**src/rtl/cpu_pkg.sv**
```systemverilog
// Shared definitions for the accumulator CPU: opcodes, ALU operation codes
// and the controller state encoding.
package cpu_pkg;

  localparam logic [3:0] OP_NOP = 4'h0;
  localparam logic [3:0] OP_LDA = 4'h1;
  localparam logic [3:0] OP_STA = 4'h2;
  localparam logic [3:0] OP_ADD = 4'h3;
  localparam logic [3:0] OP_SUB = 4'h4;
  localparam logic [3:0] OP_AND = 4'h5;
  localparam logic [3:0] OP_OR  = 4'h6;
  localparam logic [3:0] OP_NOT = 4'h7;
  localparam logic [3:0] OP_JMP = 4'h8;
  localparam logic [3:0] OP_JZ  = 4'h9;
  localparam logic [3:0] OP_INC = 4'hA;
  localparam logic [3:0] OP_HLT = 4'hF;

  localparam logic [2:0] ALU_PASS = 3'b000;
  localparam logic [2:0] ALU_ADD  = 3'b001;
  localparam logic [2:0] ALU_SUB  = 3'b010;
  localparam logic [2:0] ALU_AND  = 3'b011;
  localparam logic [2:0] ALU_OR   = 3'b100;
  localparam logic [2:0] ALU_NOT  = 3'b101;
  localparam logic [2:0] ALU_INC  = 3'b110;

  typedef enum logic [2:0] {
    S_F0   = 3'd0,
    S_F1   = 3'd1,
    S_DEC  = 3'd2,
    S_A0   = 3'd3,
    S_A1   = 3'd4,
    S_EX   = 3'd5,
    S_HALT = 3'd6
  } state_e;

  // Opcodes that carry a second (address) byte.
  function automatic logic has_operand(input logic [3:0] op);
    return (op >= OP_LDA && op <= OP_OR) || op == OP_JMP || op == OP_JZ;
  endfunction

endpackage

```
**src/rtl/controller.sv**
```systemverilog
// Moore control FSM for the accumulator CPU: fetch, decode, operand fetch
// and execute, with strobes decoded from the state and the IR opcode.
module controller
  import cpu_pkg::*;
(
  input  logic       clk,
  input  logic       rst,
  input  logic [7:0] IR,
  input  logic       Z,
  output logic       PCinc,
  output logic       PCload,
  output logic       MARload,
  output logic       MARsel,
  output logic       Mread,
  output logic       Mwrite,
  output logic       IRload,
  output logic       ACload,
  output logic [2:0] ALUop,
  output logic       halt
);

  state_e     state_q, state_d;
  logic [3:0] op;

  assign op = IR[7:4];

  always_ff @(posedge clk or negedge rst) begin
    if (!rst) state_q <= S_F0;
    else      state_q <= state_d;
  end

  always_comb begin
    state_d = state_q;
    PCinc   = 1'b0;
    PCload  = 1'b0;
    MARload = 1'b0;
    MARsel  = 1'b0;
    Mread   = 1'b0;
    Mwrite  = 1'b0;
    IRload  = 1'b0;
    ACload  = 1'b0;
    ALUop   = ALU_PASS;
    halt    = 1'b0;

    case (state_q)
      S_F0: begin
        MARload = 1'b1;
        state_d = S_F1;
      end
      S_F1: begin
        Mread   = 1'b1;
        IRload  = 1'b1;
        PCinc   = 1'b1;
        state_d = S_DEC;
      end
      S_DEC: begin
        state_d = S_F0;
        if (op == OP_NOT) begin
          ACload = 1'b1;
          ALUop  = ALU_NOT;
        end else if (op == OP_INC) begin
          ACload = 1'b1;
          ALUop  = ALU_INC;
        end else if (op == OP_HLT) begin
          state_d = S_HALT;
        end else if (has_operand(op)) begin
          state_d = S_A0;
        end
      end
      S_A0: begin
        MARload = 1'b1;
        state_d = S_A1;
      end
      S_A1: begin
        Mread   = 1'b1;
        state_d = S_F0;
        if (op == OP_JMP) begin
          PCload = 1'b1;
        end else if (op == OP_JZ) begin
          PCload = Z;
          PCinc  = ~Z;
        end else begin
          // Operand byte becomes the data address for the execute cycle.
          MARload = 1'b1;
          MARsel  = 1'b1;
          PCinc   = 1'b1;
          state_d = S_EX;
        end
      end
      S_EX: begin
        state_d = S_F0;
        if (op == OP_STA) begin
          Mwrite = 1'b1;
        end else begin
          Mread  = 1'b1;
          ACload = 1'b1;
          case (op)
            OP_ADD:  ALUop = ALU_ADD;
            OP_SUB:  ALUop = ALU_SUB;
            OP_AND:  ALUop = ALU_AND;
            OP_OR:   ALUop = ALU_OR;
            default: ALUop = ALU_PASS;
          endcase
        end
      end
      S_HALT: begin
        halt = 1'b1;
      end
      default: state_d = S_F0;
    endcase

    // Reset silences every output at once, not just at the next edge.
    if (!rst) begin
      state_d = S_F0;
      PCinc   = 1'b0;
      PCload  = 1'b0;
      MARload = 1'b0;
      MARsel  = 1'b0;
      Mread   = 1'b0;
      Mwrite  = 1'b0;
      IRload  = 1'b0;
      ACload  = 1'b0;
      ALUop   = ALU_PASS;
      halt    = 1'b0;
    end
  end

endmodule

```
**config.mk**
```make
export PLATFORM = ihp-sg13g2
export DESIGN_NAME = controller
export DESIGN_NICKNAME = d
export VERILOG_FILES = /design/src/rtl/cpu_pkg.sv /design/src/rtl/controller.sv
export SDC_FILE = /design/constraint.sdc
export NUM_CORES = 1
export LEC_CHECK = 0
export BUFFER_PORTS_ARGS = -buffer_cell sg13g2_buf_2
export CAP_MARGIN = 30
export CORE_AREA = 20 20 83 86
export DETAILED_ROUTE_END_ITERATION = 6
export DIE_AREA = 0 0 103 106
export GPL_ROUTABILITY_DRIVEN = 0
export GPL_TIMING_DRIVEN = 0
export REMOVE_ABC_BUFFERS = 1
export SLEW_MARGIN = 20
export SYNTH_ARGS = -nofsm -noshare
export SYNTH_HDL_FRONTEND = slang
export SYNTH_SLANG_ARGS = --single-unit
```
**constraint.sdc**
```tcl
create_clock -name clk -period 1.83 [get_ports clk]
set_input_delay 0.2745 -clock clk [delete_from_list [all_inputs] [get_ports clk]]
set_output_delay 0.2745 -clock clk [all_outputs]
set_load 0.01 [all_outputs]
```
==> impl_metrics.env, run 1 <==
export IMPL_status="complete, no violations"
export IMPL_viasPerCell=5.92
export IMPL_dpl_cell_area_um2=1050
export IMPL_wl_um=2440
export IMPL_htree_num_levels=1
export IMPL_fin_crit_ps=1520
export IMPL_crit_type="in -> out"
export IMPL_synth_cell_area_um2=894
export IMPL_root_buffer="buf_2"
export IMPL_final_cell_mix="buf_2 (21), o21ai_1 (11), buf_1 (10)"
export IMPL_grt_pass1_wl_um=3940
export IMPL_tightest_slew_ps=263
export IMPL_grtUsageTotal=0.0328
export IMPL_skew_ps=2.74
export IMPL_top_layer_used="Metal4"
export IMPL_initial_core_util=0.237
export IMPL_antenna_left=0
export IMPL_end_kind="output pin"
export IMPL_wl_metal4_um=47
export IMPL_wl_metal3_um=1190
export IMPL_synthCells=82
export IMPL_drv_fanout=0
export IMPL_nets=120
export IMPL_cpMostUsedCell="buf_2"
export IMPL_cts_buffers=3
export IMPL_antenna_found_initial=0
export IMPL_reg_top3="state_q x3"
export IMPL_cts_repair_resized=0
export IMPL_ys_warn_count=1
export IMPL_clockBufferDepth=2
export IMPL_cp_slowest_cell="nand3b_1"
export IMPL_crit_arrival_ps=1250
export IMPL_setup_tns_ps=0
export IMPL_synth_cell_types=23
export IMPL_wl_metal2_um=1200
export IMPL_grt_pass1_vias=658
export IMPL_final_common_cell="buf_2"
export IMPL_ctsHoldBuffers=0
export IMPL_yosysTopAreaCell="dfrbpq_1"
export IMPL_rows=16
export IMPL_hold_path_class="in -> async"
export IMPL_numClockSinks=3
export IMPL_dr_pass1_iters=4
export IMPL_maxSlewViolCount=0
export IMPL_grt_start_max_net_pins=9
export IMPL_wire_per_inst_um=22.6
export IMPL_die_area_um2=10900
export IMPL_tap_cells=0
export IMPL_syn_to_final_growth_pct=21.3
export IMPL_dp_final_hpwl_um=1960
export IMPL_grt_setup_unrepaired="false"
export IMPL_fmax_mhz=657
export IMPL_drive_above_1_share=0.204
export IMPL_worstSetupStartpointType="input port"
export IMPL_period_share=0.832
export IMPL_largest_register="state_q"
export IMPL_avgSynthCellArea_um2=10.9
export IMPL_slowest_delay_ps=280
export IMPL_io_pins=23
export IMPL_die_x_um=103
export IMPL_ys_seq_elements=3
export IMPL_leakage_nw=168
export IMPL_largest_reg_flops=3
export IMPL_cts_tree="done"
export IMPL_yosysSeqAreaShare=0.164
export IMPL_coreArea_um2=3770
export IMPL_postCtsSetupRepairBufs=0
export IMPL_clk_latency_ps=140
export IMPL_relSlewSlack=0.895
export IMPL_vdd_drop_max_mv=0.437
export IMPL_finalSetupViolCount=0
export IMPL_die_h_um=106
export IMPL_drc=0
export IMPL_path_clk_slew_ps=30
export IMPL_place_port_buffers=18
export IMPL_design_area_um2=1090
export IMPL_synthTopCellsByArea="dfrbpq_1 (16%), o21ai_1 (11%), nor3_1 (8.1%), nand2_1 (6.5%), nor2_1 (5.7%)"
export IMPL_drtIter0Drc=62
export IMPL_grt_overflow=0
export IMPL_drv_cap=0
export IMPL_power_per_cell_area_nw_per_um2=204
export IMPL_path_max_fanout=8
export IMPL_path_cells="buf_2 > buf_1 > nand3b_1 > nor4_1 > o21ai_1 > nand3_1 > buf_2"
export IMPL_ys_flop_type="dfrbpq_1"
export IMPL_n_antenna_cell=0
export IMPL_via_count=639
export IMPL_hold_viol_final=0
export IMPL_worst_path_dominant_cell_family="simple AND/OR/NAND/NOR gates"
export IMPL_cp_num_buf_inv=3
export IMPL_yosysTopAreaCellShare=0.164
export IMPL_cp_required_ps=1560
-- cell type report --
type                            count  area (µm²)
Fill cell                         281        2690
Multi-Input combinational cell     67         637
Timing Repair Buffer               28         236
Sequential cell                     3         147
Inverter                            6        32.7
Clock buffer                        3        27.2
Clock inverter                      1        5.44
-- final timing paths --
check / start / end / slack, ps / cells after the start
setup / recovery: rst / ACload / 310 / 7
hold / removal: rst / state_q[1] / 320 / 1
setup reg to reg: state_q[0] / state_q[1] / 930 / 3
hold reg to reg: state_q[1] / state_q[0] / 460 / 2
max in group asynchronous: rst / state_q[0] / 1290 / 2
min in group clk: state_q[1] / state_q[0] / 460 / 2
-- report_power, final --
group	switching [mW]	internal, mW	total, mW
Combinational	0.0403	0.0266	0.0669
Clock	0.0210	0.0336	0.0547
Sequential	0.00405	0.0954	0.0994
-- worst register-to-register path, stage by stage (launching register included) --
cell      delay [ps]
dfrbpq_1         190
buf_1            140
nand3b_1         280
o21ai_1          150
-- metrics by stage --
stage	hold WS [ps]	setup slack [ps]	instances	utilization	power, mW
finish	318	308	108	0.288	0.221
global route	305	204	108	0.288	0.235
CTS	317	304	108	0.288	0.222
detailed placement	441	308	104	0.279	0.167
global placement	417	469	94	0.260	0.159
floorplan	361	763	76	-	0.133
-- cells in the mapped netlist (all sizes together), types with 3 or more instances --
master  instances
a21oi           5
nor2b           3
nand2b          5
dfrbpq          3
nor3            9
nor4            3
nand2           8
nand4           3
nor2            7
inv             6
buf             6
o21ai          11
and3            3
-- layer usage --
metal   GRT usage  vias to the layer above
Metal1          -                      341
Metal2     0.0818                      285
Metal3     0.0527                       13
Metal4   0.000920                        0
Metal5          0                        -
-- logic make-up (layout without fill, tap and decap cells) --
logic type                after synthesis  count (layout)  synth area share
and+or+nand+nor                        47              47             0.489
buffers and inverters                  12              38             0.124
AOI/OAI and AO/OA                      19              19             0.207
DFF                                     3               3             0.164
xor gates and xnor gates                1               1            0.0162
No activity file was read; power rests on OpenSTA's default activity.
==> run 2: changes to the inputs <==
ABC_AREA = 1   (was default)
clock period = 1.4 ns   (was 1.83 ns; I/O delays follow)
==> run 2 against run 1 <==
Net effect:
- total power up 28%
- wire length down 26%
- critical path type unchanged
- worst hold slack lost 44 ps
==> impl_metrics.env, run 2 <==
export IMPL_synthMuxAreaShare=0
export IMPL_synthTopCellsByCount="nand2_1 (16), inv_1 (12), nand3_1 (11)"
export IMPL_design_area_um2=927
export IMPL_yosysSeqAreaShare=0.203
export IMPL_drc=0
export IMPL_clockBufferDepth=2
export IMPL_numClockSinks=3
export IMPL_synth_comb_area_leader="simple AND/OR/NAND/NOR gates"
export IMPL_cts_tree="done"
export IMPL_path_cells="buf_2 > buf_1 > inv_1 > nor3_2 > nand2_1 > nand3_1 > buf_2"
export IMPL_slowest_delay_ps=160
export IMPL_grtUsageTotal=0.0247
export IMPL_period_share=0.855
export IMPL_drtIter0Drc=26
export IMPL_syn_to_final_growth_pct=28.1
export IMPL_synth_cell_types=15
export IMPL_finalSetupViolCount=0
export IMPL_cp_required_ps=1190
export IMPL_largest_register="state_q"
export IMPL_cp_num_buf_inv=4
export IMPL_root_buffer="buf_2"
export IMPL_synthCells=71
export IMPL_startpoint="rst"
export IMPL_nets=106
export IMPL_setup_tns_ps=0
export IMPL_cp_slowest_cell="buf_1"
export IMPL_leakage_nw=179
export IMPL_io_pins=23
export IMPL_crit_arrival_ps=990
export IMPL_coreArea_um2=3770
export IMPL_r2r_cells=5
export IMPL_synth_xor_xnor_area_share=0
export IMPL_tightest_slew_ps=202
export IMPL_synth_cell_area_um2=724
export IMPL_die_x_um=103
export IMPL_status="complete, no violations"
export IMPL_yosysTopAreaCellShare=0.203
export IMPL_htree_num_levels=1
export IMPL_ys_seq_elements=3
export IMPL_ys_flop_type="dfrbpq_1"
export IMPL_drv_fanout=0
export IMPL_dr_pass1_iters=4
export IMPL_cpMostUsedCell="buf_2"
export IMPL_final_cell_mix="buf_2 (21), nand2_1 (16), inv_1 (13)"
export IMPL_timing_hold_ws_ps=274
export IMPL_power_per_cell_area_nw_per_um2=306
export IMPL_path_max_fanout=8
export IMPL_n_antenna_cell=0
export IMPL_rows=16
export IMPL_grt_pass1_wl_um=3000
export IMPL_synth_compound_area_frac=0.100
export IMPL_dpl_cell_area_um2=894
export IMPL_via_count=486
export IMPL_postCtsSetupRepairBufs=0
export IMPL_grt_start_max_net_pins=9
export IMPL_synthSimpleGateAreaFrac=0.561
export IMPL_grt_overflow=0
export IMPL_die_area_um2=10900
export IMPL_drive_above_1_share=0.351
export IMPL_crit_type="in -> out"
export IMPL_viasPerCell=5.17
export IMPL_hold_viol_final=0
export IMPL_ys_warn_count=1
export IMPL_initial_core_util=0.192
export IMPL_relSlewSlack=0.919
export IMPL_maxSlewViolCount=0
export IMPL_worstSetupStartpointType="input port"
export IMPL_end_kind="output pin"
export IMPL_fin_crit_ps=1200
export IMPL_avgSynthCellArea_um2=10.2
export IMPL_largest_reg_flops=3
export IMPL_reg_top3="state_q x3"
export IMPL_dp_final_hpwl_um=1610
export IMPL_die_h_um=106
export IMPL_place_port_buffers=18
export IMPL_antenna_left=0
export IMPL_vdd_drop_max_mv=1.45
export IMPL_cts_buffers=3
export IMPL_wl_um=1800
export IMPL_grt_pass1_vias=515
export IMPL_clk_latency_ps=130
export IMPL_path_clk_slew_ps=30
export IMPL_drv_cap=0
export IMPL_grt_setup_unrepaired="false"
export IMPL_final_common_cell="buf_2"
export IMPL_worst_path_dominant_cell_family="buffers and inverters"
export IMPL_antenna_found_initial=0
export IMPL_synthTopCellsByArea="dfrbpq_1 (20%), nand2_1 (16%), nand3_1 (14%), inv_1 (9.0%), nor2_2 (7.5%)"
export IMPL_cts_repair_resized=0
export IMPL_hold_path_class="in -> async"
export IMPL_critical_path_reg2reg_startpoint="state_q[1]"
export IMPL_ctsHoldBuffers=0
export IMPL_r2r_end="state_q[2]"
export IMPL_synth_most_common_cell="nand2_1"
export IMPL_tap_cells=0
export IMPL_wire_per_inst_um=19.2
export IMPL_skew_ps=2.39
export IMPL_fmax_mhz=836
export IMPL_yosysTopAreaCell="dfrbpq_1"
export IMPL_r2r_setup_slack_ps=610
## run 2: changes by cell type in the layout (fill, tap and decap cells not counted), sizes merged, moves of 3 or more
cell    delta
buf        -9
nand2     +10
nand2b     -5
nand3      +9
and3       -3
inv        +9
o21ai      -7
nor3       -5
## run 2: worst max-delay path by stage
stage	endpoint	slack (ps)	cells past startpoint
finish	ACload	200	7
global route	ACload	100	7
CTS	ACload	200	7
detailed placement	ACload	200	7
global placement	ACload	320	6
floorplan	ALUop[2]	590	4
## run 2: final cells by class
class | count | area [µm²]
clock buffer | 3 | 27.2
clock inverter | 1 | 5.44
fill | 285 | 2850
inverter | 15 | 98.0
multi-input combinational | 53 | 479
sequential | 3 | 147
timing repair buffer | 19 | 171
## run 2: kinds of logic after synthesis
kind of cell,after synthesis
flip-flops,3
AO/OA/AOI/OAI,8
AND/OR/NAND/NOR,45
buffers and inverters,15
## run 2: stage by stage
stage	util	setup WS (ps)	total power [mW]	cells
after detailed placement	0.237	201	0.216	90
after global placement	0.235	322	0.214	89
after CTS	0.246	196	0.286	94
after floorplan	-	585	0.183	71
final	0.246	204	0.284	94
after global routing	0.246	101	0.304	94
## run 2: worst reg2reg max path, delay by kind of cell (launching register included)
family / cells / stage delay [ps]
and+or+nand+nor: 5 / 460
DFF: 1 / 220
## run 2: routing by layer
layer | vias up | routed length (µm) | track usage
Metal3 | 0 | 863 | 0.0411
Metal5 | - | 0 | 0
Metal2 | 212 | 937 | 0.0602
Metal4 | 0 | 0 | 0
Metal1 | 274 | - | -
## run 2: report_power, final
part	internal, mW	switching, mW
sequential	0.128	0.00788
clock	0.0438	0.0249
combinational	0.0298	0.0493
total	0.202	0.0820
==> run 3: changes to the inputs <==
CTS_BUF_LIST = sg13g2_buf_8   (was default)
SKIP_CTS_REPAIR_TIMING = 1   (was default)
==> run 3 against run 2 <==
Net effect:
- sequential share of layout area decreased by 0.71 points
- critical path depth stayed put
- first-iteration DRC count grew 3.8%
- final cell count stayed put
- register-to-register slack about the same
- die area unchanged
- maximum frequency is essentially flat
- critical path type unchanged
- total power rose by 45%
- wire length is 1.8% lower
- non-clock buffer count unchanged
==> impl_metrics.env, run 3 (synthesis gave the netlist of run 2 again) <==
export IMPL_hold_viol_final=0
export IMPL_grt_overflow=0
export IMPL_busiest_layer="Metal2"
export IMPL_end_kind="output pin"
export IMPL_power_per_cell_area_nw_per_um2=423
export IMPL_setup_tns_ps=0
export IMPL_crit_arrival_ps=990
export IMPL_largest_register="state_q"
export IMPL_hold_path_class="in -> async"
export IMPL_grt_metal4_usage=0
export IMPL_coreArea_um2=3770
export IMPL_drv_cap=0
export IMPL_cpMostUsedCell="buf_2"
export IMPL_n_antenna_cell=0
export IMPL_antenna_found_initial=0
export IMPL_tap_cells=0
export IMPL_tightest_slew_ps=202
export IMPL_largest_reg_flops=3
export IMPL_numClockSinks=3
export IMPL_p_total_uw=410
export IMPL_path_cells="buf_2 > buf_1 > inv_1 > nor3_2 > nand2_1 > nand3_1 > buf_2"
export IMPL_antenna_left=0
export IMPL_cts_buffers=3
export IMPL_period_share=0.854
export IMPL_vdd_drop_max_mv=2.07
export IMPL_initial_core_util=0.192
export IMPL_grt_pass1_wl_um=2960
export IMPL_via_count=484
export IMPL_wire_per_inst_um=18.8
export IMPL_clockBufferDepth=2
export IMPL_drc=0
export IMPL_relSlewSlack=0.919
export IMPL_clk_latency_ps=120
export IMPL_drive_above_1_share=0.351
export IMPL_final_cell_mix="buf_2 (18), nand2_1 (16), inv_1 (13)"
export IMPL_htree_num_levels=1
export IMPL_cp_required_ps=1190
export IMPL_grtUsageTotal=0.0245
export IMPL_cp_slowest_cell="buf_1"
export IMPL_fmax_mhz=837
export IMPL_wl_um=1770
export IMPL_worstSetupStartpointType="input port"
export IMPL_viasPerCell=5.15
export IMPL_die_x_um=103
export IMPL_grt_setup_unrepaired="false"
export IMPL_die_h_um=106
export IMPL_die_area_um2=10900
export IMPL_root_buffer="buf_8"
export IMPL_syn_to_final_growth_pct=34.1
export IMPL_leakage_nw=177
export IMPL_skew_ps=0.497
export IMPL_fin_crit_ps=1200
export IMPL_grt_util_metal2=0.0602
export IMPL_drtIter0Drc=27
export IMPL_grt_pass1_vias=514
export IMPL_dp_final_hpwl_um=1610
export IMPL_crit_type="in -> out"
export IMPL_io_pins=23
export IMPL_place_port_buffers=18
export IMPL_path_clk_slew_ps=20
export IMPL_final_common_cell="buf_2"
export IMPL_cts_tree="done"
export IMPL_path_max_fanout=8
export IMPL_dr_pass1_iters=4
export IMPL_status="complete, no violations"
export IMPL_finalSetupViolCount=0
export IMPL_reg_top3="state_q x3"
export IMPL_slowest_delay_ps=160
export IMPL_maxSlewViolCount=0
export IMPL_grt_start_max_net_pins=9
export IMPL_rows=16
export IMPL_drv_fanout=0
export IMPL_nets=106
export IMPL_grtUsagemetal3=0.0405
run 3: changes by cell type in the layout (fill, tap and decap cells not counted):
cell   change
buf_2      -3
buf_8      +3
run 3: path summary, 6_finish.rpt:
path,from,end,slack (ps),cells after the start
hold / removal,rst,state_q[0],290,1
setup / recovery,rst,ACload,200,7
min in group clk,state_q[0],state_q[0],440,3
hold reg to reg,state_q[0],state_q[0],440,3
max in group asynchronous,rst,state_q[1],1090,1
setup reg to reg,state_q[1],state_q[2],620,5
run 3: per-layer routing:
metal | vias up | wire length (µm)
Metal4 | 0 | 0
Metal5 | - | 0
Metal2 | 209 | 920
Metal1 | 275 | -
Metal3 | 0 | 848
run 3: where the power goes:
part           internal [mW]  switching, mW
logic                 0.0298         0.0489
registers              0.128        0.00773
clock network          0.159         0.0368
total                  0.317         0.0934
run 3: final cells by class:
cell class / instances / area [µm²]
timing repair buffer: 19 / 171
sequential: 3 / 147
clock buffer: 3 / 70.8
fill: 282 / 2800
clock inverter: 1 / 5.44
inverter: 15 / 98.0
multi-input combinational: 53 / 479
run 3: through the flow:
step / hold slack, ps / util / setup slack (ps) / instances / instance area [µm²]
detailed placement: 408 / 0.237 / 201 / 90 / 894
global route: 290 / 0.257 / 105 / 94 / 971
floorplan: 307 / - / 585 / 71 / 724
CTS: 288 / 0.257 / 198 / 94 / 971
finish: 289 / 0.257 / 205 / 94 / 971
global placement: 428 / 0.235 / 322 / 89 / 887
run 3: worst max-delay path, delay by kind of cell:
family	cells	cell delay (ps)
buf+inv	4	470
simple gates	3	300
